--- src/rtl/mul_div_unit.sv ---
// Iterative 32x32 multiply / 32/32 divide unit with architectural HI/LO registers.
// One shift-add or shift-subtract step per cycle; sign fix-up and register write happen in a final cycle.
`timescale 1ns/1ps
module mul_div_unit (
  input  logic        clk,
  input  logic        rst,
  input  logic        start,
  input  logic [1:0]  op,
  input  logic [31:0] src_a,
  input  logic [31:0] src_b,
  input  logic        hi_we,
  input  logic        lo_we,
  input  logic [31:0] wdata,
  output logic        busy,
  output logic        done,
  output logic [31:0] hi,
  output logic [31:0] lo
);

  typedef enum logic [1:0] {IDLE, CALC, FIX} state_t;

  state_t      state, state_next;
  logic [1:0]  op_q;
  logic [31:0] a_mag, b_mag, a_raw;
  logic        res_neg, rem_neg, div_zero;
  logic [5:0]  cnt;
  logic [63:0] acc;

  logic        accept;
  logic        a_neg, b_neg;
  logic [31:0] a_abs, b_abs;
  logic [32:0] mul_sum;
  logic [33:0] div_diff;
  logic [63:0] acc_step, prod_fix;
  logic [31:0] quo_fix, rem_fix;

  // NOTE: every always_comb output gets a default first so no path leaves it unassigned (no latch).
  always_comb begin
    state_next = state;
    case (state)
      IDLE:    if (start) state_next = CALC;
      CALC:    if (cnt == 6'd31) state_next = FIX;
      FIX:     state_next = IDLE;
      default: state_next = IDLE;
    endcase
  end

  always_comb begin
    accept = (state == IDLE) && start;
    a_neg  = ~op[0] & src_a[31];
    b_neg  = ~op[0] & src_b[31];
    a_abs  = a_neg ? -src_a : src_a;
    b_abs  = b_neg ? -src_b : src_b;

    // Multiply: {partial product, remaining multiplier bits}, shifted right each step.
    mul_sum  = {1'b0, acc[63:32]} + (acc[0] ? {1'b0, a_mag} : 33'd0);
    // Divide: {partial remainder, remaining dividend / quotient bits}, shifted left each step.
    div_diff = {1'b0, acc[63:31]} - {2'b0, b_mag};

    acc_step = {mul_sum, acc[31:1]};
    if (op_q[1]) begin
      if (!div_diff[33]) acc_step = {div_diff[31:0], acc[30:0], 1'b1};
      else               acc_step = {acc[62:31], acc[30:0], 1'b0};
    end

    prod_fix = res_neg ? -acc : acc;
    quo_fix  = res_neg ? -acc[31:0]  : acc[31:0];
    rem_fix  = rem_neg ? -acc[63:32] : acc[63:32];
  end

  // NOTE: sequential state uses non-blocking assignments so all registers update from pre-edge values.
  always_ff @(posedge clk or posedge rst) begin
    if (rst) state <= IDLE;
    else     state <= state_next;
  end

  always_ff @(posedge clk or posedge rst) begin
    if (rst) begin
      op_q     <= 2'b00;
      a_mag    <= '0;
      b_mag    <= '0;
      a_raw    <= '0;
      res_neg  <= 1'b0;
      rem_neg  <= 1'b0;
      div_zero <= 1'b0;
      cnt      <= '0;
      acc      <= '0;
      busy     <= 1'b0;
      done     <= 1'b0;
      hi       <= '0;
      lo       <= '0;
    end else begin
      busy <= (state_next != IDLE);
      done <= (state == FIX);

      if (accept) begin
        op_q     <= op;
        a_mag    <= a_abs;
        b_mag    <= b_abs;
        a_raw    <= src_a;
        res_neg  <= a_neg ^ b_neg;
        rem_neg  <= a_neg;
        div_zero <= (src_b == 32'd0);
        cnt      <= '0;
        acc      <= op[1] ? {32'd0, a_abs} : {32'd0, b_abs};
      end else if (state == CALC) begin
        cnt <= cnt + 6'd1;
        acc <= acc_step;
      end

      if (state == FIX) begin
        if (!op_q[1]) begin
          hi <= op_q[0] ? acc[63:32] : prod_fix[63:32];
          lo <= op_q[0] ? acc[31:0]  : prod_fix[31:0];
        end else if (div_zero) begin
          hi <= a_raw;
          lo <= 32'hFFFF_FFFF;
        end else begin
          hi <= op_q[0] ? acc[63:32] : rem_fix;
          lo <= op_q[0] ? acc[31:0]  : quo_fix;
        end
      end else if (state == IDLE && !start) begin
        if (hi_we) hi <= wdata;
        if (lo_we) lo <= wdata;
      end
    end
  end

endmodule

--- config.mk ---
export PLATFORM = ihp-sg13g2
export DESIGN_NAME = mul_div_unit
export DESIGN_NICKNAME = d
export VERILOG_FILES = /design/src/rtl/mul_div_unit.sv
export SDC_FILE = /design/constraint.sdc
export NUM_CORES = 1
export LEC_CHECK = 0
export CORE_MARGIN = 30
export CORE_UTILIZATION = 30
export CTS_CLUSTER_DIAMETER = 80
export CTS_CLUSTER_SIZE = 8
export DETAILED_ROUTE_END_ITERATION = 10
export DONT_BUFFER_PORTS = 1
export GPL_ROUTABILITY_DRIVEN = 0
export GPL_TIMING_DRIVEN = 0
export REMOVE_ABC_BUFFERS = 1
export SYNTH_ARGS = -nofsm -noshare
export SYNTH_HDL_FRONTEND = slang
export SYNTH_SLANG_ARGS = --single-unit
--- constraint.sdc ---
create_clock -name clk -period 10.4 [get_ports clk]
set_input_delay 0.52 -clock clk [delete_from_list [all_inputs] [get_ports clk]]
set_output_delay 0.52 -clock clk [all_outputs]
set_load 0.005 [all_outputs]
==> results.json, run 1 <==
{
  "netlist_area_sq_mm": 0.0347,
  "metal3_wirelength_mm": 47.0,
  "clock-sinks": 238,
  "metal4_wirelength_mm": 10.0,
  "port_buffers": 0,
  "cts_inserted_buffers": 40,
  "fmax_mhz": 254,
  "crit_family": "simple AND/OR/NAND/NOR gates",
  "finalSetupViolations": 0,
  "synthMuxAreaShare_pct": 4.76,
  "area_delta_synth_final_pct": 3.66,
  "fanout_violations": 0,
  "clock_path_buffers": 3,
  "rsz0062_at_grt": "false",
  "wl_mm": 104,
  "crit_required_ns": 10.54,
  "core_sq_mm": 0.114,
  "post_drt_wl_per_cell_um": 40.2,
  "ys_warn_count": 1,
  "grt_overflow": 0,
  "synth.distinct_cells": 35,
  "worst_slew_pin_slew_ns": 0.906,
  "stdcell_count": 2580,
  "clock_latency_ns": 0.27,
  "hold_violations": 0,
  "ys_seq_area_share_pct": 33.6,
  "die_w_um": 400,
  "cts-root-buf": "buf_16",
  "p_per_area_mw_per_mm2": 155,
  "synth_xor_area_share_pct": 8.63,
  "period_share_pct": 37.9,
  "cts-resized-gates": 0,
  "slowest_delay_ns": 0.36,
  "start_kind": "flip-flop",
  "cts_tree": "built",
  "cap_violations": 0,
  "viasPerCell": 7.37,
  "fillers": 7632,
  "vias": 19000,
  "dieArea_sq_mm": 0.160,
  "ys_seq_elements": 238,
  "num_io_pins": 169,
  "drtPass1Iterations": 5,
  "crit_path_cell_trace": "buf_1 > buf_1 > or4_1 > nor4_2 > nand4_1 > nor4_2 > nand2b_1 > or3_1 > or3_1 > buf_1 > nand2_1 > buf_1 > buf_1 > o21ai_1 > a221oi_1 > a21oi_1 > o21ai_1",
  "dieHeight_um": 400,
  "p_leak_nw": 5050,
  "synthSimpleGateAreaFrac_pct": 19.4,
  "outcome": "finished, final reports clean",
  "htreeDepth": 3,
  "drc_errors": 0,
  "grtUsageTotal_pct": 8.18,
  "antenna_found_initial": 0,
  "synth.avg_cell_area_sq_um": 13.5,
  "dpl_worst_slack_ns": 6.55,
  "path_max_fanout": 8,
  "total_power_mw": 5.56,
  "drtAntennaViolNets": 0,
  "min_period_ns": 3.94,
  "grt_max_degree": 40,
  "cpMaxStageDelayCell": "nand4_1",
  "worstPathArrival_ns": 4.08,
  "fin_setup_tns_ns": 0,
  "rows": 89,
  "first_iter_violations": 1507,
  "dp_cells": 2529,
  "placed_area_sq_mm": 0.0340,
  "initial_core_util_pct": 30.4,
  "finalClockSkew_ns": 0.00682,
  "slew_headroom_pct": 63.9,
  "grt_pass1_vias": 18100,
  "finalMaxSlewViolations": 0,
  "hold_path_class": "flip-flop to flip-flop",
  "ir_drop_mv": 3.61,
  "finish.instance_area_sq_mm": 0.0359,
  "crit_top_cell": "buf_1",
  "hold_buffers": 0,
  "setup.worst_path.end_class": "flip-flop",
  "dpl.hpwl_mm": 85.0,
  "cts_setup_buffers": 0,
  "fin_nets": 2674,
  "synth_ff_type": "dfrbpq_1",
  "drt-metal2-wl_mm": 46.4,
  "clkSlewWorstSetupHoldPaths_ns": 0.03,
  "grt_pass1_wl_mm": 147,
  "syn-instance-count": 2577,
  "worst-path-buf-inv": 5,
  "synth_compound_area_share_pct": 23.5,
  "fin_ws_ns": 6.46,
  "critPathKind": "flip-flop to flip-flop",
  "synth_comb_area_leader": "compound AO/OA/AOI/OAI gates",
  "tapCellCount": 0,
  "post_route_cells_drive_above_1_share_pct": 2.25
}
-- routing by layer --
metal | vias to the layer above | global-route usage [%] | share of wire, %
Metal5 | - | 0.0425 | 0.25
Metal3 | 951 | 13.2 | 45
Metal1 | 9012 | - | -
Metal4 | 42 | 1.44 | 9.7
Metal2 | 9015 | 18.7 | 45
-- report_power, final --
group | switching (mW) | total (mW) | internal, mW
Sequential | 0.291 | 2.15 | 1.85
Combinational | 1.52 | 2.53 | 1.01
Clock | 0.308 | 0.889 | 0.576
-- through the flow --
stage / hold slack [ns] / utilization, %
3_5_place_dp: 0.280 / 29.8
6_report: 0.284 / 31.5
4_1_cts: 0.288 / 31.5
5_1_grt: 0.288 / 31.5
2_1_floorplan: 0.264 / -
3_3_place_gp: 0.275 / 27.9
-- cells in the final DEF, fill, tap and decap left out, types with 43 or more instances in the layout --
cell,n
nor2b_1,43
mux2_1,91
nand3_1,46
nor2_1,171
nor3_1,72
a22oi_1,106
a21oi_1,171
nand2_1,218
a221oi_1,74
inv_1,124
dfrbpq_1,238
xnor2_1,140
buf_1,301
a21o_1,83
nand2b_1,50
o21ai_1,363
xor2_1,66
-- sequential cells by signal, summed over array words and instances (netlist names) --
register,count
a_raw,31
a_mag,32
op_q,2
busy,1
div_zero,1
res_neg,1
cnt,6
rem_neg,1
acc,64
done,1
hi,32
lo,32
state,2
b_mag,32
-- cell usage after synthesis, drive strengths merged, types with 25 or more instances --
cell type	number	area, sq um
nor2	171	1240
nand2	219	1590
nand3	46	417
xnor2	140	2030
or2	35	318
nor3	75	702
mux2	91	1650
a221oi	74	1070
o21ai	363	3290
buf	349	2840
nor2b	44	403
and2	37	336
nand2b	50	454
xor2	66	958
nor4	25	348
a21oi	172	1570
dfrbpq	238	11700
inv	122	664
a22oi	106	1150
a21o	83	1050
-- final cells by class --
class / instances / area, sq um / share of cell area, %
inverters: 122 / 664 / 1.85
clock buffers: 41 / 1860 / 5.18
flip-flops and latches: 238 / 11700 / 32.4
clock inverters: 5 / 36.3 / 0.101
repair buffers: 301 / 2180 / 6.08
diodes: 5 / 27.2 / 0.0757
multi-input cells: 1868 / 19500 / 54.3
-- cell families after synthesis --
logic type	after synthesis
multiplexers	91
XOR/XNOR	206
flip-flops	238
AO/OA/AOI/OAI	798
buffers and inverters	471
AND/OR/NAND/NOR	773
-- path summary, 6_finish.rpt --
check	from	endpoint	slack, ns	cells after the start
max	acc[0]	hi[10]	6.46	17
min	state[0]	state[0]	0.28	1
max reg2reg	acc[0]	hi[10]	6.46	17
min reg2reg	state[0]	state[0]	0.28	1
max in group asynchronous	rst	cnt[1]	8.57	6
min in group asynchronous	rst	op_q[1]	0.92	3
Note: power is estimated with default switching activity, not from simulation.
==> inputs of run 2 (changes only) <==
Settings changed: ABC_AREA from default to 1.
Clock period 10.4 ns to 3.6 ns, I/O delays scaled along.
==> run 2 against run 1 <==
Net effect:
- the flow now finishes with violations (negative setup slack)
- area after synthesis fell by 6.5%
- non-clock buffer count increased by 220
- synthesized cell count up 1.6%
- worst hold slack worse by 0.23 ns
- count of clock-buffer cells in the layout is 12 higher
- largest cell class unchanged
==> results.json, run 2 <==
{
  "outcome": "finished with violations",
  "violations": "negative setup slack",
  "dp_cells": 2695,
  "grt_pass1_vias": 19400,
  "drtAntennaViolNets": 0,
  "finish.instance_area_sq_mm": 0.0382,
  "worst_slew_pin_slew_ns": 0.457,
  "fin_setup_tns_ns": -23.89,
  "synth_ff_type": "dfrbpq_1",
  "synth.distinct_cells": 37,
  "drc_errors": 0,
  "worst-path-buf-inv": 22,
  "htreeDepth": 3,
  "first_iter_violations": 1362,
  "rows": 86,
  "synth_commonest_cells": "nand2_1 (416), inv_1 (329), o21ai_1 (305), a21oi_1 (272), dfrbpq_1 (238)",
  "wl_mm": 105,
  "path_max_fanout": 8,
  "fmax_mhz": 230,
  "crit_family": "simple AND/OR/NAND/NOR gates",
  "drtPass1Iterations": 5,
  "cts-root-buf": "buf_16",
  "min_period_ns": 4.35,
  "clock-sinks": 238,
  "placed_area_sq_mm": 0.0323,
  "fin_hold_ws_ns": 0.0517,
  "grtUsageTotal_pct": 9.14,
  "die_w_um": 389,
  "cts_inserted_buffers": 43,
  "finalClockSkew_ns": 0.0136,
  "hold_violations": 0,
  "critPathKind": "flip-flop to flip-flop",
  "antenna_found_initial": 0,
  "grt_overflow": 0,
  "final_common_cell": "buf_1",
  "utilization_pct": 35.8,
  "cts_tree": "built",
  "cpMaxStageDelayCell": "dfrbpq_2",
  "rsz0062_at_grt": "true",
  "dpl_worst_slack_ns": -2.44,
  "viasPerCell": 6.54,
  "clkSlewWorstSetupHoldPaths_ns": 0.02,
  "period_share_pct": 121,
  "setup.worst_path.end_class": "flip-flop",
  "start_kind": "flip-flop",
  "netlist_area_sq_mm": 0.0324,
  "cap_violations": 0,
  "p_leak_nw": 4490,
  "finalMaxSlewViolations": 0,
  "stdcell_count": 3002,
  "fin_nets": 3091,
  "total_power_mw": 15.9,
  "vias": 19600,
  "port_buffers": 0,
  "regMostFlops": "acc",
  "mostFrequentLayoutCells": "buf_1 (405), nand2_1 (387), inv_1 (328), o21ai_1 (305), a21oi_1 (245)",
  "synth.avg_cell_area_sq_um": 12.4,
  "ir_drop_mv": 17.6,
  "syn-instance-count": 2619,
  "area_delta_synth_final_pct": 17.8,
  "fanout_violations": 0,
  "crit_top_cell": "nor2_2",
  "tapCellCount": 0,
  "dpl.hpwl_mm": 80.7,
  "ys_warn_count": 1,
  "post_route_cells_drive_above_1_share_pct": 9.00,
  "num_io_pins": 169,
  "finalSetupViolations": 43,
  "slowest_delay_ns": 0.19,
  "initial_core_util_pct": 30.4,
  "ys_seq_area_share_pct": 36.0,
  "dieArea_sq_mm": 0.151,
  "yosysTopAreaCell": "dfrbpq_1",
  "synth.top_cell.area_share_pct": 36.0,
  "p_per_area_mw_per_mm2": 417,
  "hold_path_class": "primary input to flip-flop",
  "ys_seq_elements": 238,
  "dieHeight_um": 389,
  "fin_ws_ns": -0.751,
  "grt_pass1_wl_mm": 154,
  "clock_path_buffers": 3,
  "worstPathArrival_ns": 4.50,
  "synth.most_common_cell": "nand2_1",
  "post_drt_wl_per_cell_um": 35.1,
  "crit_required_ns": 3.75,
  "slew_headroom_pct": 81.8,
  "largest_reg_flops": 64,
  "grt_max_degree": 29,
  "core_sq_mm": 0.107,
  "clock_latency_ns": 0.28,
  "synth_area_leaders": "dfrbpq_1 (36%), nand2_1 (9.3%), o21ai_1 (8.5%)"
}
==> run 2: cell count changes after synthesis, sizes merged, moves of 32 or more <==
cell,before,now
nand3,46,180
mux2,91,2
o21ai,363,305
xor2,66,19
inv,122,352
and2,37,3
a221oi,74,3
buf,349,196
nor2,171,204
or2,35,3
nand2,219,423
a21oi,172,280
xnor2,140,69
a21o,83,37
==> run 2: final cells by class <==
cell class | instances | area (sq um)
fillers | 6981 | 68500
multi-input cells | 1832 | 17100
flip-flops and latches | 238 | 11700
repair buffers | 521 | 5030
clock buffers | 53 | 2360
inverters | 352 | 2020
clock inverters | 3 | 27.2
diodes | 3 | 16.3
==> run 2: metal layers <==
layer,up-vias,track usage [%],wire length (um)
Metal2,9200,20.7,47600
Metal5,-,0,181
Metal4,25,1.06,7700
Metal1,9550,-,-
Metal3,865,15.4,49900
==> run 2: kinds of logic after synthesis <==
logic type                share of synthesized area, %
buffers and inverters                             12.6
and+or+nand+nor                                   24.8
xor gates and xnor gates                          3.94
AOI/OAI and AO/OA                                 22.5
muxes                                            0.112
DFF                                               36.0
==> run 2: path summary, 6_finish.rpt <==
kind | startpoint | to | slack [ns] | cells past startpoint
setup / recovery | acc[0] | hi[4] | -0.75 | 55
hold / removal | wdata[20] | lo[20] | 0.05 | 2
setup reg to reg | acc[0] | hi[4] | -0.75 | 55
hold reg to reg | a_raw[29] | a_raw[29] | 0.30 | 2
max in group asynchronous | rst | lo[4] | 2.20 | 6
min in group asynchronous | rst | lo[21] | 0.42 | 2
==> run 2: power by group <==
group          internal, mW  switching (mW)
logic                  2.52            4.26
clock network          2.10           0.995
registers              5.35           0.689
total                  9.97            5.94
==> run 2: timing repair <==
| action | 4_1_cts | 5_1_grt |
|---|---|---|
| resized for setup | 85 | 103 |
| setup buffers | 289 | 69 |
| hold buffers | 63 | 5 |
| endpoints found under the setup margin | 71 | 92 |
| pin swaps | 29 | 74 |
| hold endpoints to repair | 87 | 5 |
